[src/rtl/pictochat_pkg.sv]
// Shared types for the pictochat drawing path: screen bounds, coordinate
// widths, the packed segment record and the stroke tracker states.
package pictochat_pkg;

    localparam int SCREEN_COLS = 240;
    localparam int SCREEN_ROWS = 320;

    typedef logic [7:0] col_t;
    typedef logic [8:0] row_t;
    typedef logic [2:0] color_t;

    typedef struct packed {
        col_t   col1;
        col_t   col2;
        row_t   row1;
        row_t   row2;
        color_t color;
    } segment_t;

    typedef enum logic {
        ST_IDLE    = 1'b0,
        ST_DRAWING = 1'b1
    } state_t;

    // Saturate a raw touch column onto the visible screen
    function automatic col_t clamp_col(input col_t c);
        return (c > col_t'(SCREEN_COLS - 1)) ? col_t'(SCREEN_COLS - 1) : c;
    endfunction

    // Saturate a raw touch row onto the visible screen
    function automatic row_t clamp_row(input row_t r);
        return (r > row_t'(SCREEN_ROWS - 1)) ? row_t'(SCREEN_ROWS - 1) : r;
    endfunction

endpackage

[src/rtl/seg_fifo.sv]
// Synchronous FIFO of segment_t. Pointers carry one extra wrap bit so full
// and empty are never ambiguous. A push while full is accepted only when a
// pop happens in the same cycle; otherwise it is ignored and the caller is
// expected to flag the drop. The head is read straight from the array so
// it is visible the cycle after the write, with no empty-path bypass.
module seg_fifo
    import pictochat_pkg::*;
#(
    parameter int DEPTH = 4
) (
    input  logic     clk,
    input  logic     rst_n,
    input  logic     push,
    input  segment_t push_data,
    input  logic     pop,
    output segment_t head,
    output logic     empty,
    output logic     full
);

    localparam int AW = $clog2(DEPTH);

    segment_t       mem [DEPTH];
    logic [AW:0]    wr_ptr_reg;
    logic [AW:0]    rd_ptr_reg;
    logic           push_en;
    logic           pop_en;

    assign empty   = (wr_ptr_reg == rd_ptr_reg);
    assign full    = (wr_ptr_reg[AW] != rd_ptr_reg[AW]) &&
                     (wr_ptr_reg[AW-1:0] == rd_ptr_reg[AW-1:0]);
    assign pop_en  = pop && !empty;
    assign push_en = push && (!full || pop_en);
    assign head    = mem[rd_ptr_reg[AW-1:0]];

    // Storage array; contents need no reset because empty masks them
    always_ff @(posedge clk) begin
        if (push_en) begin
            mem[wr_ptr_reg[AW-1:0]] <= push_data;
        end
    end

    // Read/write pointers wrap naturally through the extra bit
    always_ff @(posedge clk or negedge rst_n) begin
        if (!rst_n) begin
            wr_ptr_reg <= '0;
            rd_ptr_reg <= '0;
        end else begin
            if (push_en) begin
                wr_ptr_reg <= wr_ptr_reg + (AW+1)'(1);
            end
            if (pop_en) begin
                rd_ptr_reg <= rd_ptr_reg + (AW+1)'(1);
            end
        end
    end

endmodule

[src/rtl/stroke_segmenter.sv]
// Turns a stream of touch samples into line segments for the display.
// Samples are clamped to the screen, a pen-down in IDLE emits a dot, each
// further pen-down emits a segment from the previous point, and pen-up ends
// the stroke. Segments queue in seg_fifo until the display accepts them.
// Optional macro STROKE_DECIMATE_EN drops pen-down samples closer than
// MIN_DIST (Manhattan) to the anchor while drawing.
module stroke_segmenter
    import pictochat_pkg::*;
#(
    parameter int FIFO_DEPTH = 4,
    parameter int MIN_DIST   = 2
) (
    input  logic       clk_in,
    input  logic       rst_in,
    input  logic       sample_valid_in,
    input  logic [7:0] sample_col_in,
    input  logic [8:0] sample_row_in,
    input  logic       pen_down_in,
    input  logic [2:0] color_in,
    input  logic       seg_ready_in,
    output logic       seg_valid_out,
    output logic [7:0] col1_out,
    output logic [7:0] col2_out,
    output logic [8:0] row1_out,
    output logic [8:0] row2_out,
    output logic [2:0] color_out,
    output logic       overflow_out
);

    state_t   state_reg;
    col_t     anchor_col_reg;
    row_t     anchor_row_reg;
    logic     overflow_reg;

    col_t     sample_col;
    row_t     sample_row;
    logic     pen_down_sample;
    logic     pen_up_sample;
    logic     wants_push;
    logic     push_accepted;
    logic     push_dropped;
    logic     pop;
    segment_t seg_push;
    segment_t fifo_head;
    segment_t head_shown;
    logic     fifo_empty;
    logic     fifo_full;

    assign sample_col      = clamp_col(sample_col_in);
    assign sample_row      = clamp_row(sample_row_in);
    assign pen_down_sample = sample_valid_in && pen_down_in;
    assign pen_up_sample   = sample_valid_in && !pen_down_in;

`ifdef STROKE_DECIMATE_EN
    col_t       dist_col;
    row_t       dist_row;
    logic [9:0] dist_sum;
    logic       far_enough;

    assign dist_col   = (sample_col >= anchor_col_reg) ? (sample_col - anchor_col_reg)
                                                       : (anchor_col_reg - sample_col);
    assign dist_row   = (sample_row >= anchor_row_reg) ? (sample_row - anchor_row_reg)
                                                       : (anchor_row_reg - sample_row);
    assign dist_sum   = 10'(dist_col) + 10'(dist_row);
    assign far_enough = (int'({22'd0, dist_sum}) >= MIN_DIST);
    assign wants_push = pen_down_sample && ((state_reg == ST_IDLE) || far_enough);
`else
    // MIN_DIST only matters when decimation is built in
    if (MIN_DIST < 0) begin : g_min_dist_unused
    end
    assign wants_push = pen_down_sample;
`endif

    assign pop           = seg_valid_out && seg_ready_in;
    assign push_accepted = wants_push && (!fifo_full || pop);
    assign push_dropped  = wants_push && !push_accepted;

    // Build the outgoing segment: a dot from IDLE, else anchor-to-sample
    always_comb begin
        seg_push       = '0;
        seg_push.col2  = sample_col;
        seg_push.row2  = sample_row;
        seg_push.color = color_in;
        if (state_reg == ST_IDLE) begin
            seg_push.col1 = sample_col;
            seg_push.row1 = sample_row;
        end else begin
            seg_push.col1 = anchor_col_reg;
            seg_push.row1 = anchor_row_reg;
        end
    end

    // Stroke tracker: anchor and state move only on an accepted push
    always_ff @(posedge clk_in or negedge rst_in) begin
        if (!rst_in) begin
            state_reg      <= ST_IDLE;
            anchor_col_reg <= '0;
            anchor_row_reg <= '0;
            overflow_reg   <= 1'b0;
        end else begin
            overflow_reg <= push_dropped;
            if (pen_up_sample) begin
                state_reg <= ST_IDLE;
            end else if (push_accepted) begin
                state_reg      <= ST_DRAWING;
                anchor_col_reg <= sample_col;
                anchor_row_reg <= sample_row;
            end
        end
    end

    seg_fifo #(
        .DEPTH (FIFO_DEPTH)
    ) u_seg_fifo (
        .clk       (clk_in),
        .rst_n     (rst_in),
        .push      (wants_push),
        .push_data (seg_push),
        .pop       (pop),
        .head      (fifo_head),
        .empty     (fifo_empty),
        .full      (fifo_full)
    );

    // Head fields read as zero whenever nothing is queued
    assign head_shown    = fifo_empty ? '0 : fifo_head;
    assign seg_valid_out = !fifo_empty;
    assign col1_out      = head_shown.col1;
    assign col2_out      = head_shown.col2;
    assign row1_out      = head_shown.row1;
    assign row2_out      = head_shown.row2;
    assign color_out     = head_shown.color;
    assign overflow_out  = overflow_reg;

endmodule

[config.mk]
export PLATFORM = asap7
export DESIGN_NAME = stroke_segmenter
export DESIGN_NICKNAME = d
export VERILOG_FILES = /design/src/rtl/pictochat_pkg.sv /design/src/rtl/seg_fifo.sv /design/src/rtl/stroke_segmenter.sv
export SDC_FILE = /design/constraint.sdc
export NUM_CORES = 1
export LEC_CHECK = 0
export BUFFER_PORTS_ARGS = -buffer_cell BUFx2_ASAP7_75t_R
export CORE_ASPECT_RATIO = 0.7
export CORE_MARGIN = 2.5
export CORE_UTILIZATION = 30
export CORNER = BC
export CTS_CLUSTER_DIAMETER = 8
export DETAILED_ROUTE_END_ITERATION = 10
export GPL_TIMING_DRIVEN = 1
export SYNTH_ARGS = -nofsm -noshare
export SYNTH_HDL_FRONTEND = slang
export SYNTH_HIERARCHICAL = 1
export SYNTH_MINIMUM_KEEP_SIZE = 0
export SYNTH_SLANG_ARGS = --single-unit
[constraint.sdc]
# times in ps, capacitances in fF
create_clock -name clk_in -period 750 [get_ports clk_in]
set_clock_uncertainty 10 [all_clocks]
set_input_delay 75 -clock clk_in [delete_from_list [all_inputs] [get_ports clk_in]]
set_output_delay 75 -clock clk_in [all_outputs]
set_load 1 [all_outputs]
==> results of run 1 <==
[through the flow]
stage | hold slack, ps | power (mW) | util [%] | instances | setup WS, ps
detailed placement | 29.86 | 1.866 | 31.25 | 1211 | 132.0
global placement | 29.27 | 1.861 | 31.25 | 1211 | 135.8
finish | 14.27 | 2.223 | 32.79 | 1240 | 129.9
global route | 13.80 | 2.314 | 32.79 | 1240 | 99.63
floorplan | 28.16 | 1.696 | - | 1100 | 454.2
CTS | 12.58 | 2.239 | 32.79 | 1240 | 128.8
[cell families after synthesis]
logic type / Yosys count / share of synthesized area (%)
AND/OR/NAND/NOR: 329 / 23.13
AO/OA/AOI/OAI: 299 / 22.82
buffers and inverters: 264 / 11.94
flip-flops: 173 / 40.79
XOR/XNOR: 10 / 1.254
other: 2 / 0.06779
[worst max-delay path, delay by kind of cell (launching register included)]
kind                   cells  cell delay, ps
AND/OR/NAND/NOR            4             323
AO/OA/AOI/OAI              1              46
XOR/XNOR                   1              37
flip-flops                 1              39
buffers and inverters      4             130
[layout make-up]
| class | count | area, um^2 | area share (%) |
|---|---|---|---|
| clock buffer | 27 | 6.357 | 4.608 |
| clock inverter | 2 | 0.1458 | 0.1057 |
| inverter | 179 | 7.859 | 5.696 |
| multi-input combinational | 638 | 60.93 | 44.17 |
| sequential | 173 | 52.63 | 38.15 |
| tap | 126 | 3.674 | 2.663 |
| tie | 25 | 1.094 | 0.7926 |
| timing repair buffer | 70 | 5.263 | 3.815 |
[cells in the final DEF (no fill, tap or decap)]
cell type and instances:
INVx1 178, OR2x6 8, BUFx8 1, INVx3 3
BUFx3 6, OR3x1 66, AND3x1 119, BUFx6f 1
XOR2x2 3, OAI21x1 1, BUFx12 1, AND2x2 43
BUFx2 68, DFFASRHQNx1 25, TIEHIx1 25, NOR2x2 1
NOR2x1 43, BUFx4f 3, DFFHQNx1 148, XNOR2x1 1
NAND2x2 4, AO21x1 112, AOI21x1 1, NAND2x1 39
BUFx16f 16, AO21x2 80, OR4x2 1, BUFx4 1
OR2x2 2, AND4x1 2, XNOR2x2 6, OA21x2 68
AND4x2 1, OA211x2 37
[how the worst min path moves through the flow]
stage | start | end | slack [ps]
after global routing | rst_in | anchor_col_reg[3] | 14
after detailed placement | anchor_row_reg[8] | anchor_row_reg[8] | 30
final | rst_in | anchor_col_reg[3] | 14
after floorplan | anchor_row_reg[8] | anchor_row_reg[8] | 28
after CTS | rst_in | anchor_col_reg[3] | 13
after global placement | anchor_row_reg[8] | anchor_row_reg[8] | 29
[per-layer routing]
layer | up-vias | global-route usage [%] | share of wire [%]
M4 | 52 | 2.830 | 12
M7 | - | 0 | 0
M1 | 3529 | - | -
M6 | 0 | 0 | 0
M2 | 4920 | 14.52 | 47
M3 | 528 | 8.579 | 39
M5 | 0 | 1.079 | 1.9
[report_power, final]
part | leakage [nW] | total [mW] | switching, mW | internal [mW]
combinational | 51.2 | 1.10 | 0.516 | 0.588
clock | 6.25 | 0.377 | 0.143 | 0.234
sequential | 25.8 | 0.742 | 0.0887 | 0.653
==> run metrics, run 1 <==
CTS tree=done; fillers=~2000; Final ANT Viol Nets=0; Main synth FF type=DFFHQNx1; grt total ovfl=0; Tmin final=620.1 ps; slowest cell on the critical path=NOR2x1; total length of routed M3 wires=1200 um; sequential area share after synthesis=roughly two fifths; CP Capture Point=u_seg_fifo/mem[3][31]; Distinct cells, synth=31; Num Clock Sinks=roughly 170; wire per inst=around 2.5 um; DR pass1 iterations=3; Max Cap Viol=0; setup TNS=0 ps; M4 routed WL=383 um; worst r2r path cells=10; most common cell in the netlist=INVx1; crit path max fanout=40; htree depth=4; Post-Synthesis Cells=1077; top cells by instance count after synthesis=INVx1, DFFHQNx1, AND3x1, AO21x1, AO21x2; layout cell share with drive strength beyond 1=about a third; critical path cell sequence=BUFx3 -> XOR2x2 -> OR3x1 -> INVx1 -> INVx1 -> AND2x2 -> INVx1 -> AND4x1 -> NOR2x1 -> OA21x2; Starting DRT DRC Count=about 230; Worst-Skew Late Latency=61 ps; clock slew at reported path FFs=11 ps; relative slew slack=24.12%; Root Driver=BUFx8; crit start category=flip-flop; syn_area_per_cell=between 0.1 and 0.15 um^2; Initial Util=30.68%; critical path class=flip-flop to flip-flop; vias in the first global route=approximately 8000; final hold viol count=0; worst setup path start=u_seg_fifo/rd_ptr_reg[0]; Resized Gates After CTS=0; unrepaired setup endpoints after global routing=false; Achievable Freq=approximately 1600 MHz; Mapped Area=around 130 um^2; Final Max Tran Viols=0; Lkg Pwr=approximately 83 nW; DP Wirelength=approximately 1900 um; Layout area overhead=6.903%; Reg-to-Reg Start=u_seg_fifo/rd_ptr_reg[0]; Clock Tree Buf Depth=2; core area=between 400 and 500 um^2; Area after DPL=around 130 um^2; leading area contributor after synthesis=DFFHQNx1; GRT Overall Usage=5.473%; synth warn=33; first-pass GRT wire length=~4600 um; die width=29.79 um; period utilization=between 80% and 90%; slowest stage delay, CP=~140 ps; ys async rst share=14.45%; Vias=around 9000; cts hold-fix bufs=0; Crit path required time=between 700 and 800 ps; GPL Wtd Cong=between 0.5 and 0.6; Largest register FFs=148; Yosys reg bits=173; power density over the cells=approximately 16000 nW/um^2; top cells by area, synth=DFFHQNx1, AND3x1, AO21x1, DFFASRHQNx1, AO21x2; setup violators final=0; Num CTS Buffers=17; Worst Hold Class=input port to asynchronous set/reset pin; Synth top area share=approximately a third; num rows=63; Slew @ Worst Pin=approximately 240 ps; DRC Markers=0; fin area=roughly 140 um^2; critical register-to-register path endpoint=u_seg_fifo/mem[3][31]; IO Count=64; fin nets=around 1100; Via density=about 7.3; CP most frequent cell=INVx1; maximum vdd drop=approximately 4.0 mV; largest net degree at the start of global routing=between 100 and 150; outcome=complete, no violations; Setup crit end kind=flip-flop; Die Outline Area=665.8 um^2; PortBufs=63; Inserted Diodes=0; setup repair bufs after CTS=0; M2 Routed Length=1436 um; CP arrival=664 ps; WL final=about 3000 um; r2r setup slk=130 ps; die height=~22 um
(Power assumes the default switching activity.)
==> run 2, diff against run 1 <==
clock period = 620 ps   (was 750 ps; I/O delays follow)
==> run 2 against run 1 <==
  * Sequential share of layout area decreased by 0.45 points
  * Die area unchanged
  * First-iteration DRC count decreased by 34%
  * Via count increased by 2.2%
  * Utilization increased by 0.39 points
  * Non-clock buffer count increased by 4
  * Power increased by 25%
  * Register-to-register slack improved by 95 ps
  * Critical path type is now flip-flop to output pin
==> run metrics, run 2 (synthesis gave the netlist of run 1 again) <==
outcome=complete, no violations; Worst Path Buf+Inv=3; relative slew slack=27.89%; CTS tree=done; htree depth=4; Area after DPL=between 100 and 150 um^2; Crit path depth=6; unrepaired setup endpoints after global routing=false; maximum vdd drop=~7.1 mV; vias in the first global route=just under 8000; fin area=139.6 um^2; IO Count=64; Num CTS Buffers=17; PortBufs=63; M4 Use GR=2.430%; first-pass GRT wire length=around 4700 um; Lkg Pwr=about 85 nW; Tmin final=between 400 and 500 ps; layout cell share with drive strength beyond 1=between 30% and 40%; Vias=a little over 9000; Reg-to-Reg Start=u_seg_fifo/wr_ptr_reg[1]; slowest cell on the critical path=INVx1; Root Driver=BUFx8; Setup crit end kind=output pin; worst r2r path cells=8; core area=420.7 um^2; wire per inst=between 2 and 3 um; Via density=around 7.4; Util after Layout=between 30 and 40%; WL final=3187 um; num rows=63; crit path max fanout=40; Layout area overhead=8.168%; Clock Tree Buf Depth=2; setup TNS=0 ps; power density over the cells=between 15000 and 20000 nW/um^2; GRT Overall Usage=~5.6%; Resized Gates After CTS=0; largest net degree at the start of global routing=94; crit start category=flip-flop; Inserted Diodes=0; slowest stage delay, CP=roughly 96 ps; fin nets=1133; Crit path required time=548 ps; setup violators final=0; critical path class=flip-flop to output pin; critical path cell sequence=BUFx3 -> INVx1 -> OA211x2 -> AO21x1 -> AND2x2 -> BUFx2; Achievable Freq=approximately 2100 MHz; global routing M2 resource utilization=between 10% and 20%; critical register-to-register path endpoint=u_seg_fifo/mem[1][14]; clock slew at reported path FFs=12 ps; CP arrival=between 400 and 500 ps; Die Outline Area=approximately 670 um^2; DRC Markers=0; DR pass1 iterations=4; most common cell after layout, fill and taps aside=INVx1; Num Clock Sinks=173; GR peak layer=M2; setup repair bufs after CTS=0; Slew @ Worst Pin=about 230 ps; Final Max Tran Viols=0; commonest non-fill, non-tap cells in the layout=INVx1, DFFHQNx1, AND3x1; Starting DRT DRC Count=approximately 150; grt total ovfl=0; Top Family by Delay on Critical Path=buffers and inverters; period utilization=about three quarters; die height=roughly 22 um; r2r setup slk=about 220 ps; DP Wirelength=around 1900 um; Final ANT Viol Nets=0; Max Cap Viol=0; GR Util M3=a little under a tenth; Worst Hold Slack=around 11 ps; final hold viol count=0; GPL Wtd Cong=about 0.52; Initial Util=roughly 31%; Worst Hold Class=input port to asynchronous set/reset pin; die width=29.79 um; Worst-Skew Late Latency=60 ps; Largest register FFs=between 100 and 150
[run 2: changes by cell type in the layout (fill, tap and decap cells not counted)]
cell | before | now
BUFx24 | 0 | 3
BUFx3 | 6 | 9
BUFx2 | 68 | 66
BUFx4f | 3 | 1
INVx6 | 0 | 2
BUFx12 | 1 | 2
BUFx4 | 1 | 0
INVx3 | 3 | 4
[run 2: power by group]
group | internal, mW | leakage [nW] | switching (mW)
Clock | 0.345 | 7.71 | 0.186
Combinational | 0.711 | 51.6 | 0.630
Sequential | 0.789 | 25.8 | 0.108
Total | 1.84 | 85.1 | 0.925
[run 2: worst max path at each step]
stage,from,end,slack [ps]
after global placement,u_seg_fifo/rd_ptr_reg[1],u_seg_fifo/wr_ptr_reg[2],223
after detailed placement,u_seg_fifo/rd_ptr_reg[1],u_seg_fifo/wr_ptr_reg[2],222
after floorplan,u_seg_fifo/wr_ptr_reg[1],u_seg_fifo/mem[3][10],324
final,u_seg_fifo/rd_ptr_reg[0],col1_out[1],145
after global routing,u_seg_fifo/rd_ptr_reg[0],col1_out[1],131
after CTS,u_seg_fifo/rd_ptr_reg[0],row2_out[2],157
[run 2: metal layers]
layer / part of all wire, % / vias to the layer above / wire length (um)
M1: - / 3540 / -
M6: 0 / 0 / 0
M7: 0 / - / 0
M3: 41 / 527 / 1313
M2: 46 / 5104 / 1463
M4: 11 / 54 / 357
M5: 1.6 / 0 / 52
[run 2: repair_timing]
action / CTS / global route
hold endpoints to repair: 0 / 1
endpoints found under the setup margin: 0 / 0
hold buffers: 0 / 1
[run 2: metrics by stage]
stage / power [mW] / cells / setup slack, ps
after CTS: 2.784 / 1244 / 157.1
after global routing: 2.872 / 1245 / 130.9
after floorplan: 2.051 / 1100 / 324.2
after detailed placement: 2.258 / 1214 / 221.7
after global placement: 2.253 / 1214 / 222.7
final: 2.770 / 1245 / 144.9
[run 2: cell type report]
class / count / area, um^2
Clock inverter: 5 / 0.4520
Inverter: 179 / 7.859
Timing Repair Buffer: 74 / 5.599
Clock buffer: 25 / 7.348
Fill cell: 1977 / 281.1
Multi-Input combinational cell: 638 / 60.93
Tie cell: 25 / 1.094
Sequential cell: 173 / 52.63
Tap cell: 126 / 3.674
==> run 3, diff against run 2 <==
clock period = 410 ps   (was 620 ps; I/O delays follow)
==> run 3 against run 2 <==
  * Wire length is 0.41% lower
  * First-iteration DRC count is 56% higher
  * Register-to-register slack lost 190 ps
  * Non-clock buffer count rose by 13
  * Clock power is 58% higher
  * Worst hold slack worse by 8.6 ps
  * Combinational power grew 52%
  * Sequential share of layout area fell by 0.42 points
  * Global-route usage hardly changed
==> run metrics, run 3 (synthesis gave the netlist of run 1 again) <==
final hold viol count=0; clock slew at reported path FFs=11 ps; Achievable Freq=roughly 2700 MHz; NetSw=around 1.4 mW; fin area=roughly 140 um^2; Largest register FFs=148; largest net degree at the start of global routing=between 70 and 80; setup TNS=0 ps; outcome=complete, no violations; CTS tree=done; Num CTS Buffers=17; Crit path required time=roughly 450 ps; unrepaired setup endpoints after global routing=false; setup repair bufs after CTS=0; Starting DRT DRC Count=241; crit start category=flip-flop; num rows=63; DR pass1 iterations=4; Via density=roughly 7.3; fillers=1962; Resized Gates After CTS=0; setup ws final=around 36 ps; GPL Wtd Cong=around 0.54; cell-internal power=between 2 and 3 mW; Max Cap Viol=0; Tmin final=between 300 and 400 ps; htree depth=4; GRT Overall Usage=~5.6%; die width=between 20 and 30 um; Final Max Tran Viols=0; maximum vdd drop=~9.3 mV; post-place setup slack=between 70 and 80 ps; Initial Util=30.68%; Final ANT Viol Nets=0; Clock Tree Buf Depth=2; power density over the cells=between 20000 and 30000 nW/um^2; Setup crit end kind=flip-flop; Switching Share=33.42%; Seq pwr share=approximately 32%; Root Driver=BUFx8; first-pass GRT wire length=4744 um; commonest non-fill, non-tap cells in the layout=INVx1, DFFHQNx1, AND3x1; Vias=~9200; die height=22.35 um; critical path class=flip-flop to flip-flop; vias in the first global route=between 8000 and 9000; Layout area overhead=9.400%; DRC Markers=0; WL final=3174 um; most common cell after layout, fill and taps aside=INVx1; Worst-Skew Late Latency=around 60 ps; setup violators final=0; Num Clock Sinks=roughly 170; crit path max fanout=slightly above 70; Comb power frac=about 48%; CP arrival=roughly 420 ps; PortBufs=63; Power Total=4.226 mW; wire per inst=~2.5 um; relative slew slack=24.09%; layout cell share with drive strength beyond 1=between 30% and 40%; Area after DPL=~130 um^2; grt total ovfl=0; clock power share=~20%; Die Outline Area=about 670 um^2; Lkg Pwr=86.51 nW; IO Count=64; DP Wirelength=~1900 um; fin nets=between 1000 and 1500; Worst Hold Class=input port to asynchronous set/reset pin; period utilization=91.31%; Inserted Diodes=0; Slew @ Worst Pin=approximately 240 ps; core area=between 400 and 500 um^2
## run 3: path summary, 6_finish.rpt
kind	cells after the start	endpoint	slack [ps]	start
min in group clk_in	3	u_seg_fifo/mem[0][11]	3	sample_row_in[8]
max in group asynchronous	3	anchor_row_reg[6]	356	rst_in
hold / removal	3	anchor_col_reg[3]	3	rst_in
setup reg to reg	9	u_seg_fifo/mem[1][2]	36	u_seg_fifo/wr_ptr_reg[1]
setup / recovery	9	u_seg_fifo/mem[1][2]	36	u_seg_fifo/wr_ptr_reg[1]
hold reg to reg	1	anchor_row_reg[8]	29	anchor_row_reg[8]
## run 3: area by class of cell
class | count | area, um^2 | share of cell area (%)
multi-input combinational | 638 | 60.93 | 43.16
sequential | 173 | 52.63 | 37.28
inverter | 179 | 7.859 | 5.566
clock buffer | 25 | 7.596 | 5.381
timing repair buffer | 87 | 6.721 | 4.761
tap | 126 | 3.674 | 2.603
tie | 25 | 1.094 | 0.7746
clock inverter | 7 | 0.6707 | 0.4751
## run 3: worst max-delay path, cell delays in order, from the launching register on
cell and delay, ps:
DFFASRHQNx1 61, XOR2x2 28, OR3x1 28, INVx1 12, INVx1 9, AND2x2 21, OR4x2 42, BUFx3 35
AND3x1 34, AO21x2 18
## run 3: routing by layer
layer | track usage (%) | up-vias | part of all wire (%) | routed length [um]
M7 | 0 | - | 0 | 0
M6 | 0 | 0 | 0 | 0
M5 | 1.049 | 0 | 1.9 | 59
M4 | 2.213 | 66 | 10 | 324
M3 | 9.578 | 502 | 42 | 1320
M2 | 14.84 | 5044 | 46 | 1469
M1 | - | 3566 | - | -
## run 3: power groups by stage
stage               clock, mW  combinational (mW)  sequential, mW
floorplan                   0                1.75            1.35
global placement            0                2.04            1.37
detailed placement          0                2.05            1.37
CTS                     0.844                2.06            1.35
global route            0.863                2.15            1.37
finish                  0.839                2.04            1.35
## run 3: timing repair
item | in CTS | in global routing
setup endpoints to repair | 0 | 0
hold buffers | 10 | 0
endpoints found under the hold margin | 40 | 0
## run 3: through the flow
stage / utilization [%] / hold slack, ps / std cells
finish: 33.56 / 2.752 / 1260
global route: 33.56 / 1.188 / 1260
CTS: 33.56 / 0.8784 / 1260
detailed placement: 31.42 / 29.46 / 1218
global placement: 31.42 / 29.24 / 1218
floorplan: - / 14.10 / 1100
